Note: the PDK is modified. The flow below ran on IHP SG13G2 with a modified .lib file, in which the cells' delays, pin capacitances and power were randomly rescaled. The results are therefore not those of the original IHP SG13G2. The other PDK files (.lef, .gds, wire RC) are unchanged.

--- src/rtl/imem_loader_pkg.sv ---
// Shared definitions for the instruction-memory loader and any matching stream transmitter.
package imem_loader_pkg;

  typedef enum logic [2:0] {
    IDLE,
    LEN_HI,
    LEN_LO,
    DATA,
    CSUM,
    DONE,
    ERR
  } state_t;

  localparam int BYTES_PER_WORD = 4;

  // Order of fields on the wire: word count (big-endian), payload words MSB first, XOR checksum.
  typedef enum logic [1:0] {
    FIELD_LEN_HI,
    FIELD_LEN_LO,
    FIELD_PAYLOAD,
    FIELD_CSUM
  } frame_field_t;

  function automatic logic [7:0] csum_step(input logic [7:0] acc, input logic [7:0] b);
    return acc ^ b;
  endfunction

endpackage

--- src/rtl/imem_word_assembler.sv ---
// Shifts payload bytes into a big-endian word, tracks byte position and the running XOR checksum.
module imem_word_assembler
  import imem_loader_pkg::*;
(
  input  logic        clk,
  input  logic        rst_n,
  input  logic        clear,
  input  logic        shift,
  input  logic [7:0]  data_byte,
  output logic [31:0] word_next,
  output logic        last_byte,
  output logic [7:0]  csum
);

  logic [23:0] word;
  logic [1:0]  idx;

  // word_next is the completed word when the final byte of a word is being accepted.
  assign word_next = {word, data_byte};
  assign last_byte = (idx == 2'(BYTES_PER_WORD - 1));

  always_ff @(posedge clk) begin
    if (!rst_n || clear) begin
      word <= '0;
      idx  <= '0;
      csum <= '0;
    end else if (shift) begin
      word <= word_next[23:0];
      idx  <= idx + 2'd1;
      csum <= csum_step(csum, data_byte);
    end
  end

endmodule

--- src/rtl/imem_loader.sv ---
// Loads a framed byte stream into instruction memory as 32-bit words and verifies its checksum.
module imem_loader
  import imem_loader_pkg::*;
#(
  parameter int ADDR_W = 7,
  parameter int DATA_W = 32
) (
  input  logic              clk,
  input  logic              rst_n,
  input  logic              start,
  input  logic [7:0]        in_byte,
  input  logic              in_valid,
  output logic              in_ready,
  output logic              wr_en,
  output logic [ADDR_W-1:0] wr_addr,
  output logic [DATA_W-1:0] wr_data,
  output logic              busy,
  output logic              done,
  output logic              error,
  output logic [ADDR_W:0]   words_loaded
);

  localparam int DEPTH = 1 << ADDR_W;

  state_t      state;
  logic [15:0] len;
  logic [15:0] len_word;
  logic        accept;
  logic        start_ok;
  logic        shift;
  logic [31:0] word_next;
  logic        last_byte;
  logic [7:0]  csum;

  // No byte is taken in the cycle a word is being written out.
  assign in_ready = (state == LEN_HI) || (state == LEN_LO) || (state == CSUM) ||
                    ((state == DATA) && !wr_en);
  assign accept   = in_valid && in_ready;
  assign start_ok = start && ((state == IDLE) || (state == DONE) || (state == ERR));
  assign shift    = accept && (state == DATA);
  assign len_word = {len[15:8], in_byte};

  imem_word_assembler u_asm (
    .clk       (clk),
    .rst_n     (rst_n),
    .clear     (start_ok),
    .shift     (shift),
    .data_byte (in_byte),
    .word_next (word_next),
    .last_byte (last_byte),
    .csum      (csum)
  );

  always_ff @(posedge clk) begin
    if (!rst_n) begin
      state        <= IDLE;
      len          <= '0;
      wr_en        <= 1'b0;
      wr_addr      <= '0;
      wr_data      <= '0;
      busy         <= 1'b0;
      done         <= 1'b0;
      error        <= 1'b0;
      words_loaded <= '0;
    end else begin
      wr_en <= 1'b0;
      case (state)
        IDLE, DONE, ERR: begin
          if (start) begin
            state        <= LEN_HI;
            len          <= '0;
            busy         <= 1'b1;
            done         <= 1'b0;
            error        <= 1'b0;
            words_loaded <= '0;
          end
        end
        LEN_HI: begin
          if (accept) begin
            len[15:8] <= in_byte;
            state     <= LEN_LO;
          end
        end
        LEN_LO: begin
          if (accept) begin
            len <= len_word;
            if (32'(len_word) > 32'(DEPTH)) begin
              state <= ERR;
              error <= 1'b1;
              busy  <= 1'b0;
            end else if (len_word == 16'd0) begin
              state <= CSUM;
            end else begin
              state <= DATA;
            end
          end
        end
        DATA: begin
          // The move to CSUM happens after the write cycle so in_ready stays low during it.
          if (wr_en) begin
            if (words_loaded == len[ADDR_W:0]) state <= CSUM;
          end else if (shift && last_byte) begin
            wr_en        <= 1'b1;
            wr_addr      <= words_loaded[ADDR_W-1:0];
            wr_data      <= DATA_W'(word_next);
            words_loaded <= words_loaded + (ADDR_W+1)'(1);
          end
        end
        CSUM: begin
          if (accept) begin
            busy <= 1'b0;
            if (in_byte == csum) begin
              state <= DONE;
              done  <= 1'b1;
            end else begin
              state <= ERR;
              error <= 1'b1;
            end
          end
        end
        default: state <= IDLE;
      endcase
    end
  end

endmodule
--- config.mk ---
export PLATFORM = ihp-sg13g2
export DESIGN_NAME = imem_loader
export DESIGN_NICKNAME = d
export VERILOG_FILES = /design/src/rtl/imem_loader_pkg.sv /design/src/rtl/imem_word_assembler.sv /design/src/rtl/imem_loader.sv
export SDC_FILE = /design/constraint.sdc
export NUM_CORES = 1
export LEC_CHECK = 0
export ABC_AREA = 1
export BUFFER_PORTS_ARGS = -buffer_cell sg13g2_buf_2
export CAP_MARGIN = 40
export CORE_ASPECT_RATIO = 0.9
export CORE_MARGIN = 20
export CORE_UTILIZATION = 55
export CTS_CLUSTER_DIAMETER = 40
export DETAILED_ROUTE_END_ITERATION = 12
export LIB_FILES = /design/modified/sg13g2_stdcell_typ_1p20V_25C.lib
export PLACE_DENSITY = 0.78
export SLEW_MARGIN = 30
export SYNTH_ARGS = -nofsm -noshare
export SYNTH_HDL_FRONTEND = slang
export SYNTH_SLANG_ARGS = --single-unit
--- constraint.sdc ---
create_clock -name clk -period 2.13 [get_ports clk]
set_input_delay 0.426 -clock clk [delete_from_list [all_inputs] [get_ports clk]]
set_output_delay 0.426 -clock clk [all_outputs]
set_load 0.02 [all_outputs]
--- ihp-sg13g2_excerpts/config.mk ---
# Excerpt of ihp-sg13g2/config.mk
# A value set with ?= is a default, which the design's own settings replace.
export DONT_USE_CELLS += \
sg13g2_lgcp_1 \
sg13g2_sighold \
sg13g2_slgcp_1 \
sg13g2_dfrbp_2
export CORE_MARGIN ?= 17.5
export PLACE_DENSITY ?= 0.65
export MIN_ROUTING_LAYER    ?= Metal2
export MAX_ROUTING_LAYER    ?= Metal5
--- ihp-sg13g2_excerpts/tech.lef ---
# Excerpt of ihp-sg13g2/lef/sg13g2_tech.lef
LAYER Metal2
  TYPE ROUTING ;
  DIRECTION VERTICAL ;
  PITCH 0.48 ;
  WIDTH 0.20 ;
END Metal2
LAYER Metal3
  TYPE ROUTING ;
  DIRECTION HORIZONTAL ;
  PITCH 0.42 ;
  WIDTH 0.20 ;
END Metal3
LAYER Metal4
  TYPE ROUTING ;
  DIRECTION VERTICAL ;
  PITCH 0.48 ;
  WIDTH 0.20 ;
END Metal4
LAYER Metal5
  TYPE ROUTING ;
  DIRECTION HORIZONTAL ;
  PITCH 0.42 ;
  WIDTH 0.20 ;
END Metal5
# Excerpt of ihp-sg13g2/lef/sg13g2_stdcell.lef
SITE CoreSite
  CLASS CORE ;
  SIZE 0.48 BY 3.78 ;
END CoreSite
--- ihp-sg13g2_excerpts/setRC.tcl ---
# Excerpt of ihp-sg13g2/setRC.tcl
# kohm/um and pF/um, for estimates until the routed wires are extracted.
set_layer_rc -layer Metal2 -resistance 2.53519E-03 -capacitance 1.69121E-04
set_layer_rc -layer Metal3 -resistance 1.54329E-03 -capacitance 1.82832E-04
set_layer_rc -layer Metal4 -resistance 6.31424E-04 -capacitance 1.66454E-04
set_layer_rc -layer Metal5 -resistance 6.84051E-04 -capacitance 8.57431E-05
set_wire_rc -signal -resistance 2.07259E-03 -capacitance 1.73072E-04
set_wire_rc -clock -resistance 2.48603E-03 -capacitance 1.44812E-04
--- ihp-sg13g2_excerpts/modified/cells.lib ---
/* Modified .lib (not the original IHP SG13G2 values) */
/* Excerpt of the modified library that the flow read. It holds, for a selection of cell families,
   the type with the most instances after synthesis (run 1). It also covers part of the worst setup
   path after layout (run 1). Some of that path's arcs have their delay table, with only the index
   points near the path's slews and loads. Where several tables fit an arc's edges, the slowest sets
   its delay; tables that set no delay on this path are left out. The other tables are samples, cut
   to their first index points. Everything else is left out. */
/* /design/modified/sg13g2_stdcell_typ_1p20V_25C.lib (modified) */
library (sg13g2_stdcell_typ_1p20V_25C) {
  delay_model : table_lookup;
  capacitive_load_unit (1,pf);
  leakage_power_unit : "1pW";
  time_unit : "1ns";
  voltage_unit : "1V";
  input_threshold_pct_fall : 50;
  input_threshold_pct_rise : 50;
  nom_voltage : 1.2;
  output_threshold_pct_fall : 50;
  output_threshold_pct_rise : 50;
  slew_lower_threshold_pct_fall : 20;
  slew_lower_threshold_pct_rise : 20;
  slew_upper_threshold_pct_fall : 80;
  slew_upper_threshold_pct_rise : 80;
  power_lut_template (POWER_7x7ds1) {
    variable_1 : input_transition_time;
    variable_2 : total_output_net_capacitance;
  }
  lu_table_template (TIMING_DELAY_7x7ds1) {
    variable_1 : input_net_transition;
    variable_2 : total_output_net_capacitance;
  }
  power_lut_template (passive_POWER_7x1ds1) {
    variable_1 : input_transition_time;
  }
  cell (sg13g2_a21oi_1) {
    area : 9.072;
    cell_leakage_power : 74.41;
    pin (Y) {
      direction : "output";
      function : "!((A1*A2)+B1)";
      timing () {
        related_pin : "A1";
        timing_sense : negative_unate;
        timing_type : combinational;
        cell_rise (TIMING_DELAY_7x7ds1) {
          index_1 ("0.0186, 0.0966, 0.174");
          index_2 ("0.001, 0.0234");
          values ( \
            "0.0520703, 0.19836", \
            "0.0806391, 0.23439", \
            "0.0962776, 0.264682" \
          );
        }
      }
      internal_power () {
        related_pin : "B1";
        rise_power (POWER_7x7ds1) {
          index_1 ("0.0186, 0.0966, 0.174");
          index_2 ("0.001, 0.0234, 0.039");
          values ( \
            "0.00273393, 0.0032794, 0.00322908", \
            "0.00266146, 0.00297601, 0.00303457", \
            "0.0028492, 0.00288269, 0.00295523" \
          );
        }
      }
    }
    pin (A1) {
      direction : "input";
      capacitance : 0.00415921;
    }
    pin (A2) {
      direction : "input";
      capacitance : 0.0042083;
    }
    pin (B1) {
      direction : "input";
      capacitance : 0.00397204;
    }
  }
  cell (sg13g2_and2_1) {
    area : 9.072;
    cell_leakage_power : 70.1811;
    pin (X) {
      direction : "output";
      function : "(A*B)";
      timing () {
        related_pin : "A";
        timing_sense : positive_unate;
        timing_type : combinational;
        cell_rise (TIMING_DELAY_7x7ds1) {
          index_1 ("0.0186, 0.0966");
          index_2 ("0.001, 0.0234, 0.039");
          values ( \
            "0.0609937, 0.124275, 0.164482", \
            "0.0906082, 0.154785, 0.194922" \
          );
        }
      }
    }
    pin (A) {
      direction : "input";
      capacitance : 0.00292394;
    }
    pin (B) {
      direction : "input";
      capacitance : 0.00291654;
    }
  }
  cell (sg13g2_buf_1) {
    area : 7.2576;
    cell_leakage_power : 81.6346;
    pin (X) {
      direction : "output";
      function : "A";
      timing () {
        related_pin : "A";
        timing_sense : positive_unate;
        timing_type : combinational;
        cell_fall (TIMING_DELAY_7x7ds1) {
          index_1 ("0.0186, 0.0966, 0.174, 0.3294");
          index_2 ("0.0234, 0.039, 0.0648");
          values ( \
            "0.104654, 0.138491, 0.194163", \
            "0.137872, 0.171772, 0.227489", \
            "0.15856, 0.192566, 0.248432", \
            "0.188751, 0.222665, 0.278593" \
          );
        }
      }
    }
    pin (A) {
      direction : "input";
      capacitance : 0.00264817;
    }
  }
  cell (sg13g2_dfrbpq_1) {
    area : 48.9888;
    cell_leakage_power : 372.677;
    pin (Q) {
      direction : "output";
      function : "IQ";
      timing () {
        related_pin : "CLK";
        timing_sense : non_unate;
        timing_type : rising_edge;
        cell_rise (TIMING_DELAY_7x7ds1) {
          index_1 ("0.0186, 0.0966, 0.174");
          index_2 ("0.0234, 0.039");
          values ( \
            "0.15952, 0.190708", \
            "0.186985, 0.218256", \
            "0.20538, 0.236643" \
          );
        }
      }
    }
    pin (CLK) {
      direction : "input";
      capacitance : 0.00296356;
      internal_power () {
        rise_power (passive_POWER_7x1ds1) {
          index_1 ("0.0186, 0.0966");
          values ( \
            "0.013919, 0.0134322" \
          );
        }
      }
    }
    pin (D) {
      direction : "input";
      capacitance : 0.00151899;
    }
    pin (RESET_B) {
      direction : "input";
      capacitance : 0.00544273;
    }
    ff (IQ,IQN) {
      clear : "RESET_B'";
      clocked_on : "CLK";
      next_state : "D";
    }
  }
  cell (sg13g2_inv_1) {
    area : 5.4432;
    cell_leakage_power : 51.0326;
    pin (Y) {
      direction : "output";
      function : "!(A)";
      timing () {
        related_pin : "A";
        timing_sense : negative_unate;
        timing_type : combinational;
        cell_rise (TIMING_DELAY_7x7ds1) {
          index_1 ("0.0186, 0.0966, 0.174");
          index_2 ("0.001, 0.0234");
          values ( \
            "0.0242663, 0.100178", \
            "0.0470034, 0.150307", \
            "0.058362, 0.190015" \
          );
        }
      }
    }
    pin (A) {
      direction : "input";
      capacitance : 0.00318287;
    }
  }
  cell (sg13g2_nand2_1) {
    area : 7.2576;
    cell_leakage_power : 40.6228;
    pin (Y) {
      direction : "output";
      function : "!(A*B)";
    }
    pin (A) {
      direction : "input";
      capacitance : 0.00285707;
    }
    pin (B) {
      direction : "input";
      capacitance : 0.00294834;
    }
  }
  cell (sg13g2_nand2b_2) {
    area : 14.5152;
    pin (Y) {
      direction : "output";
      function : "!(!A_N*B)";
      timing () {
        related_pin : "B";
        timing_sense : negative_unate;
        timing_type : combinational;
        cell_fall (TIMING_DELAY_7x7ds1) {
          index_1 ("0.0186, 0.0966, 0.174");
          index_2 ("0.001, 0.0468, 0.078, 0.1296");
          values ( \
            "0.031346, 0.147169, 0.223233, 0.348587", \
            "0.0553452, 0.194229, 0.27115, 0.396733", \
            "0.0686775, 0.235131, 0.316736, 0.444232" \
          );
        }
      }
    }
    pin (A_N) {
      direction : "input";
      capacitance : 0.00217768;
    }
    pin (B) {
      direction : "input";
      capacitance : 0.0055595;
    }
  }
  cell (sg13g2_nor2_1) {
    area : 7.2576;
    cell_leakage_power : 71.3142;
    pin (Y) {
      direction : "output";
      function : "!(A+B)";
    }
    pin (A) {
      direction : "input";
      capacitance : 0.00416573;
    }
    pin (B) {
      direction : "input";
      capacitance : 0.00399911;
    }
  }
  cell (sg13g2_nor2_2) {
    area : 10.8864;
    pin (Y) {
      direction : "output";
      function : "!(A+B)";
      timing () {
        related_pin : "B";
        timing_sense : negative_unate;
        timing_type : combinational;
        cell_rise (TIMING_DELAY_7x7ds1) {
          index_1 ("0.0186, 0.0966, 0.174");
          index_2 ("0.001, 0.0234");
          values ( \
            "0.0254699, 0.0814401", \
            "0.0422996, 0.109258", \
            "0.0509597, 0.132523" \
          );
        }
      }
    }
    pin (A) {
      direction : "input";
      capacitance : 0.00795055;
    }
    pin (B) {
      direction : "input";
      capacitance : 0.00767792;
    }
  }
  cell (sg13g2_o21ai_1) {
    area : 9.072;
    cell_leakage_power : 130.439;
    pin (Y) {
      direction : "output";
      function : "!((A1+A2)*B1)";
      timing () {
        related_pin : "B1";
        timing_sense : negative_unate;
        timing_type : combinational;
        when : "(!A1 * A2)";
        cell_fall (TIMING_DELAY_7x7ds1) {
          index_1 ("0.0186, 0.0966, 0.174");
          index_2 ("0.001, 0.0234");
          values ( \
            "0.0219834, 0.0903031", \
            "0.0369495, 0.118732", \
            "0.0448967, 0.143034" \
          );
        }
      }
      internal_power () {
        related_pin : "B1";
        rise_power (POWER_7x7ds1) {
          index_1 ("0.0186, 0.0966, 0.174");
          index_2 ("0.001, 0.0234, 0.039");
          values ( \
            "0.00265826, 0.00346437, 0.0034524", \
            "0.00241752, 0.00309389, 0.00315506", \
            "0.00265026, 0.00286683, 0.00308086" \
          );
        }
      }
    }
    pin (A1) {
      direction : "input";
      capacitance : 0.00404586;
    }
    pin (A2) {
      direction : "input";
      capacitance : 0.00400872;
    }
    pin (B1) {
      direction : "input";
      capacitance : 0.00385156;
    }
  }
  cell (sg13g2_tiehi) {
    area : 7.2576;
    cell_leakage_power : 58.6468;
    pin (L_HI) {
      direction : "output";
      function : "1";
    }
  }
  cell (sg13g2_xor2_1) {
    area : 14.5152;
    cell_leakage_power : 103.498;
    pin (X) {
      direction : "output";
      function : "(A^B)";
      timing () {
        related_pin : "A";
        timing_sense : non_unate;
        timing_type : combinational;
        cell_rise (TIMING_DELAY_7x7ds1) {
          index_1 ("0.0186, 0.0966");
          index_2 ("0.001, 0.0234");
          values ( \
            "0.0575517, 0.186854", \
            "0.0855928, 0.219292" \
          );
        }
      }
    }
    pin (A) {
      direction : "input";
      capacitance : 0.00660706;
    }
    pin (B) {
      direction : "input";
      capacitance : 0.00590595;
    }
  }
}
Results with the modified .lib:
== Cells and area after synthesis (run 1), for the excerpt's cell types ==
{| class="wikitable"
|+ Instances and area
! cell type !! number !! area (sq um)
|-
| dfrbpq_1 || 104 || 5,094.8
|-
| o21ai_1 || 90 || 816.5
|-
| a21oi_1 || 76 || 689.5
|-
| inv_1 || 66 || 359.3
|-
| nor2_1 || 64 || 464.5
|-
| nand2_1 || 22 || 159.7
|-
| buf_1 || 11 || 79.8
|-
| xor2_1 || 10 || 145.2
|-
| nor2_2 || 10 || 108.9
|-
| nand2b_2 || 1 || 14.5
|-
| and2_1 || 1 || 9.1
|-
| tiehi || 1 || 7.3
|-
| types not in the excerpt (16) || 89 || 1,021.2
|-
| total || 545 || 8,970.1
|}

== Cell delays on the worst setup path of the routed design (run 1) ==
Extracted parasitics: loads include the wires, and delays are computed at the effective capacitance, not at the whole load.

* Path kind: register to register
* Launch clock arrival: 0.3492 ns

{| class="wikitable"
|+ Arc by arc
! cell type !! pins !! transitions !! wire delay to the input (ns) !! input transition (ns) !! fanout !! output load (pF) !! arc delay (ns) !! output arrival (ns)
|-
| dfrbpq_1 || CLK to Q || rise to rise || 0.0000 || 0.0377 || 6 || 0.0349 || 0.1890 || 0.5382
|-
| nand2_2 || B to Y || rise to fall || 0.0002 || 0.1056 || 3 || 0.0203 || 0.1222 || 0.6606
|-
| nor2_2 || B to Y || fall to rise || 0.0003 || 0.0934 || 4 || 0.0232 || 0.1073 || 0.7682
|-
| nand2_1 || A to Y || rise to fall || 0.0001 || 0.0952 || 1 || 0.0098 || 0.1103 || 0.8786
|-
| nor2_2 || A to Y || fall to rise || 0.0001 || 0.0874 || 6 || 0.0296 || 0.1242 || 1.0029
|-
| nand2b_2 || B to Y || rise to fall || 0.0004 || 0.1127 || 8 || 0.0671 || 0.2523 || 1.2556
|-
| buf_1 || A to X || fall to fall || 0.0016 || 0.2401 || 5 || 0.0294 || 0.1842 || 1.4414
|-
| buf_1 || A to X || fall to fall || 0.0006 || 0.0961 || 8 || 0.0344 || 0.1611 || 1.6031
|-
| buf_1 || A to X || fall to fall || 0.0005 || 0.1087 || 8 || 0.0385 || 0.1734 || 1.7771
|-
| nand3_1 || A to Y || fall to rise || 0.0008 || 0.1210 || 1 || 0.0069 || 0.0875 || 1.8654
|-
| o21ai_1 || B1 to Y || rise to fall || 0.0001 || 0.0730 || 1 || 0.0033 || 0.0405 || 1.9060
|}

* Data arrival time: 1.9060 ns
* Required time: 2.3993 ns
* Path slack: 0.4933 ns

Results with the modified .lib:
==> results.cfg, run 1 <==
[status]
status = complete, but fails checks
failed_checks = max-fanout violations

[global_route]
overflow = 0
antenna_found_initial = 0
grt_pass1_wl_um = 26100
grt_max_degree = 17
track_usage = 0.0803
first_global_vias = 4104

[clocking]
clock_sinks = 104
cts_setup_buffers = 0
cts_tree = done
cts_inserted_buffers = 17
ctsHtreeMaxLevel = 4
clk_latency_ps = 350
clockBufferDepth = 2
cts.reportedPaths.clkPinSlew_ps = 40
cts_hold_buf = 0
cts_resized = 0
clockRootBuffer = buf_4

[power_and_ir_drop]
cellPowerDensity_nw_per_um2 = 536
peakVddDrop_v = 0.00906
p_leak_nw = 345

[timing]
drv_fanout = 1
relSlewSlack = 0.888
period_share = 0.768
fmax_mhz = 611
rsz0062_at_grt = no
finClkSkew_ps = 5.04
drv_slew = 0
worstMarginPinSlew_ps = 281
hold_viol_final = 0
finalSetupViolCount = 0
setup_tns_ps = 0
finalCriticalPeriod_ps = 1640

[synth]
ys_top_cells_by_area = dfrbpq_1 57%, o21ai_1 9.1%, a21oi_1 7.7%
netlist-cell-type-count = 28
synth-seq-cells = 104
netlist_instances = 545
syn_area_um2 = 8970
synth_top_area_frac = 0.568
syn_avg_cell_area_um2 = 16.5
yosysWarnings = 1
synth_top_area_cell = dfrbpq_1
synth_seq_area_share = 0.568

[die]
ioPinCount = 64
initial_core_util = 0.570
core_area_um2 = 15700
num_rows = 31
die_area_um2 = 28100
die_y_um = 161
dieWidth_um = 175
tap_cells = 0

[worst_setup_path]
path_class = flip-flop to flip-flop
cp_data_arrival_time_ps = 1910
endpoint_kind = flip-flop
crit_cells = 10
cp_slowest_stage_delay_ps = 250
cp.required_ps = 2400
cp_top_family = simple AND/OR/NAND/NOR gates
r2r.worst_path.cells = 10
crit_path_cell_trace = nand2_2 > nor2_2 > nand2_1 > nor2_2 > nand2b_2 > buf_1 > buf_1 > buf_1 > nand3_1 > o21ai_1
start_kind = flip-flop
cp_slowest_cell = nand2b_2
worst-path-buf-inv = 3
crit_fanout = 8
crit_top_cell = buf_1

[route]
drcViolationCount = 0
drt-pass1-iter-count = 4
wl_per_cell_um = 21.8
drt_iter0_markers = 131
vias = 4007
wirelength_um = 16200
antenna_left = 0
via_per_inst = 5.39

[hold_path]
hp-class = flip-flop to flip-flop
min_path_cells = 2

[layout]
design_area_um2 = 10600
syn2layout_area_growth_pct = 18.7
final_nets = 750
final_cells = 744
layout-drive-gt1-share = 0.160
antenna_cells = 0

[placed_design]
place_inst = 719
io_buffers = 63
gp_congestion = 0.512
dpl.hpwl_um = 12700
placed_area_um2 = 10200

[job]
maxCapViolCount = 0
stage by stage:
step	total power [mW]	utilization	setup WS, ps	hold WS [ps]
2_1_floorplan	4.30	-	904	219
3_3_place_gp	4.42	0.647	501	221
3_5_place_dp	4.44	0.647	432	225
4_1_cts	5.72	0.676	511	233
5_1_grt	5.88	0.676	330	245
6_report	5.71	0.676	493	229
flip-flops by register name, indices dropped and copies added, names as in the netlist, 2 cells and up:
register / cells
len: 16
wr_data: 32
wr_addr: 7
u_asm.word: 24
words_loaded: 8
u_asm.idx: 2
u_asm.csum: 8
state: 3
report_power, final:
part / total [mW] / internal (mW) / switching [mW]
Clock: 1.29 / 0.788 / 0.503
Combinational: 0.858 / 0.350 / 0.508
Sequential: 3.56 / 3.50 / 0.0632
routing by layer:
| metal | global-route usage | share of wire | wire, um | vias up |
|---|---|---|---|---|
| Metal1 | - | - | - | 2151 |
| Metal2 | 0.200 | 0.53 | 8640 | 1750 |
| Metal3 | 0.129 | 0.44 | 7150 | 106 |
| Metal4 | 0.000485 | 0.026 | 417 | 0 |
| Metal5 | 0 | 0 | 0 | - |
kinds of logic after synthesis:
logic type | share of synthesized area
AOI/OAI and AO/OA | 0.179
buffers and inverters | 0.0906
and+or+nand+nor | 0.142
xor gates and xnor gates | 0.0194
DFF | 0.568
other | 0.000809
cell usage in the layout (no fill, tap or decap):
cell type  Yosys  layout
dfrbpq_1     104     104
tiehi          1     104
o21ai_1       90      90
a21oi_1       76      76
buf_2          7      71
inv_1         66      66
nor2_1        64      64
buf_1         11      38
nand2_1       22      22
nand3_1       17      17
buf_8          7      16
nor2b_1       13      13
nor2_2        10      10
xor2_1        10      10
nor3_1         9       9
a22oi_1        8       8
nand2_2        7       7
nor3_2         4       4
inv_2          3       3
inv_4          3       3
xnor2_1        2       2
nor2b_2        1       1
nand2b_2       1       1
inv_8          1       1
and2_1         1       1
nand2b_1       1       1
a21oi_2        1       1
buf_4          5       1
Yosys cell counts:
library cell and n:
dfrbpq_1 104, o21ai_1 90, a21oi_1 76, inv_1 66, nor2_1 64, nand2_1 22
nand3_1 17, nor2b_1 13, buf_1 11, nor2_2 10, xor2_1 10, nor3_1 9
a22oi_1 8, buf_2 7, buf_8 7, nand2_2 7, buf_4 5, nor3_2 4
inv_2 3, inv_4 3, xnor2_1 2, a21oi_2 1, and2_1 1, inv_8 1
nand2b_1 1, nand2b_2 1, nor2b_2 1, tiehi 1
worst paths after layout:
check | from | end | slack (ps)
worst max-delay path | state[1] | wr_data[0] | 490
worst min-delay path | wr_data[10] | wr_data[10] | 230
worst max register to register | state[1] | wr_data[0] | 490
worst min register to register | wr_data[10] | wr_data[10] | 230
final cells by class:
class	instances	area (um2)
clock buffers	25	464
repair buffers	101	847
multi-input cells	337	3060
inverters	73	432
flip-flops and latches	104	5090
fillers	769	5100
tie cells	104	755
tightest hold or removal path: stages (launching register included):
cell and delay [ps]:
dfrbpq_1 130, nand3_1 50, o21ai_1 30
Power figures use the tool's default switching activity.
==> run 2, diff against run 1 <==
--- a/config.mk
+++ b/config.mk
@@ -10,7 +10,7 @@
 export CAP_MARGIN = 40
 export CORE_ASPECT_RATIO = 0.9
 export CORE_MARGIN = 20
-export CORE_UTILIZATION = 55
+export CORE_UTILIZATION = 52
 export CTS_CLUSTER_DIAMETER = 40
 export DETAILED_ROUTE_END_ITERATION = 12
 export LIB_FILES = /design/modified/sg13g2_stdcell_typ_1p20V_25C.lib
==> constraint.sdc (replaced) <==
create_clock -name clk -period 1.4 [get_ports clk]
set_input_delay 0.28 -clock clk [delete_from_list [all_inputs] [get_ports clk]]
set_output_delay 0.28 -clock clk [all_outputs]
set_load 0.02 [all_outputs]
Results with the modified .lib:
==> run 2 against run 1 <==
Effect of this change: the flow still finishes with violations (max-fanout violations); sequential share of layout area fell by 0.54 points; cell count rose by 1.7%; non-clock buffer count rose by 13; first-iteration DRC count rose by 110%; die area rose by 4.4%; flip-flop and latch count did not move; clock skew rose by 1.2 ps; via count rose by 1.2%; core utilization fell by 3.2 points; power rose by 52%; highest routed layer unchanged.
==> results.cfg, run 2 (same netlist as run 1, synthesis figures left out) <==
[timing]
drv_slew = 0
finClkSkew_ps = 6.25
finalCriticalPeriod_ps = 1300
holdWs_ps = 128
hold_viol_final = 0
worstMarginPinSlew_ps = 273
period_share = 0.926
relSlewSlack = 0.891
finalSetupViolCount = 0
drv_fanout = 1
setup_tns_ps = 0
fmax_mhz = 772

[placed_design]
dpl.hpwl_um = 13100
placed_area_um2 = 10300
io_buffers = 63
gp_congestion = 0.492

[global_route]
track_usage = 0.0782
antenna_found_initial = 0
grt_pass1_wl_um = 26000
overflow = 0
first_global_vias = 4054
grt_max_degree = 17

[layout]
post-route-util = 0.644
ff_latch_area_um2 = 5090
multi_input_area_um2 = 3060
layout_common_cells = 104 x dfrbpq_1, 104 x tiehi, 90 x o21ai_1
layout-drive-gt1-share = 0.173
largest_reg_flops = 32
final_nets = 763
design_area_um2 = 10800
fill_cells = 851
antenna_cells = 0
top_register = wr_data
syn2layout_area_growth_pct = 20.1
reg_top3 = wr_data x32, u_asm.word x24, len x16

[route]
vias = 4057
wl_metal3_um = 7210
route.metal4.wl_um = 558
drt-pass1-iter-count = 4
drcViolationCount = 0
wirelength_um = 16600
via_per_inst = 5.36
metal2_length_um = 8790
drt_iter0_markers = 269
wl_per_cell_um = 21.9
antenna_left = 0

[clocking]
cts.reportedPaths.clkPinSlew_ps = 40
cts_inserted_buffers = 17
cts_tree = done
clockBufferDepth = 2
ctsHtreeMaxLevel = 4
clk_latency_ps = 350
clock_sinks = 104
clockRootBuffer = buf_4

[worst_setup_path]
endpoint_kind = flip-flop
cp_data_arrival_time_ps = 1550
cp.required_ps = 1660
path_class = flip-flop to flip-flop
crit_start = state[2]
start_kind = flip-flop
reg2reg_to = wr_data[10]
worstReg2RegStart = state[2]
r2r_slack_ps = 100
r2r.worst_path.cells = 11
crit_fanout = 8

[hold_path]
whs_endpoint = wr_data[16]
hp-class = input pin to flip-flop
min_path_cells = 3
hp-start = rst_n

[power_and_ir_drop]
p_leak_nw = 396
peakVddDrop_v = 0.0114
cellPowerDensity_nw_per_um2 = 807

[die]
dieWidth_um = 178
tap_cells = 0
ioPinCount = 64
die_area_um2 = 29400
initial_core_util = 0.536
core_area_um2 = 16700
num_rows = 32
die_y_um = 165

[job]
maxCapViolCount = 0

[status]
status = complete, but fails checks
failed_checks = max-fanout violations
run 2: worst max-delay path by stage:
stage	end	cells after the start
after floorplan	state[1]	9
after global placement	words_loaded[4]	9
after detailed placement	words_loaded[6]	10
after CTS	words_loaded[6]	10
after global routing	wr_data[6]	11
final	wr_data[10]	11
run 2: timing repair:
item | 4_1_cts | 5_1_grt
endpoints found under the setup margin | 0 | 36
hold buffers | 0 | 0
gates resized for setup | 0 | 5
setup buffers | 0 | 4
run 2: final cells by class:
class,instances,area share
Sequential cell,104,0.473
Multi-Input combinational cell,337,0.284
Timing Repair Buffer,114,0.0900
Tie cell,104,0.0701
Clock buffer,25,0.0431
Inverter,73,0.0401
run 2: worst max-delay path: stages, from the launching register on:
cell      delay, ps
dfrbpq_1        190
inv_4            60
nand3_1         160
nand2_2          80
nor2b_2          40
nor2_2           50
nand2b_2        110
buf_1           100
nor2_2           70
inv_2            80
buf_1           160
o21ai_1         100
run 2: routing by layer:
metal	track usage	vias to the layer above	part of all wire
Metal3	0.123	83	0.44
Metal5	0	-	0
Metal4	0.000628	0	0.034
Metal1	-	2187	-
Metal2	0.199	1787	0.53
run 2: stage by stage:
stage	cells	total power, mW	setup WS [ps]
2_1_floorplan	648	6.54	320
3_3_place_gp	728	6.73	115
3_5_place_dp	728	6.77	40.2
4_1_cts	753	8.72	25.0
5_1_grt	757	8.96	-4.68
6_report	757	8.70	104
run 2: power breakdown:
part	internal, mW	total (mW)	switching (mW)
clock network	1.20	1.97	0.771
logic	0.537	1.31	0.772
registers	5.32	5.42	0.0969
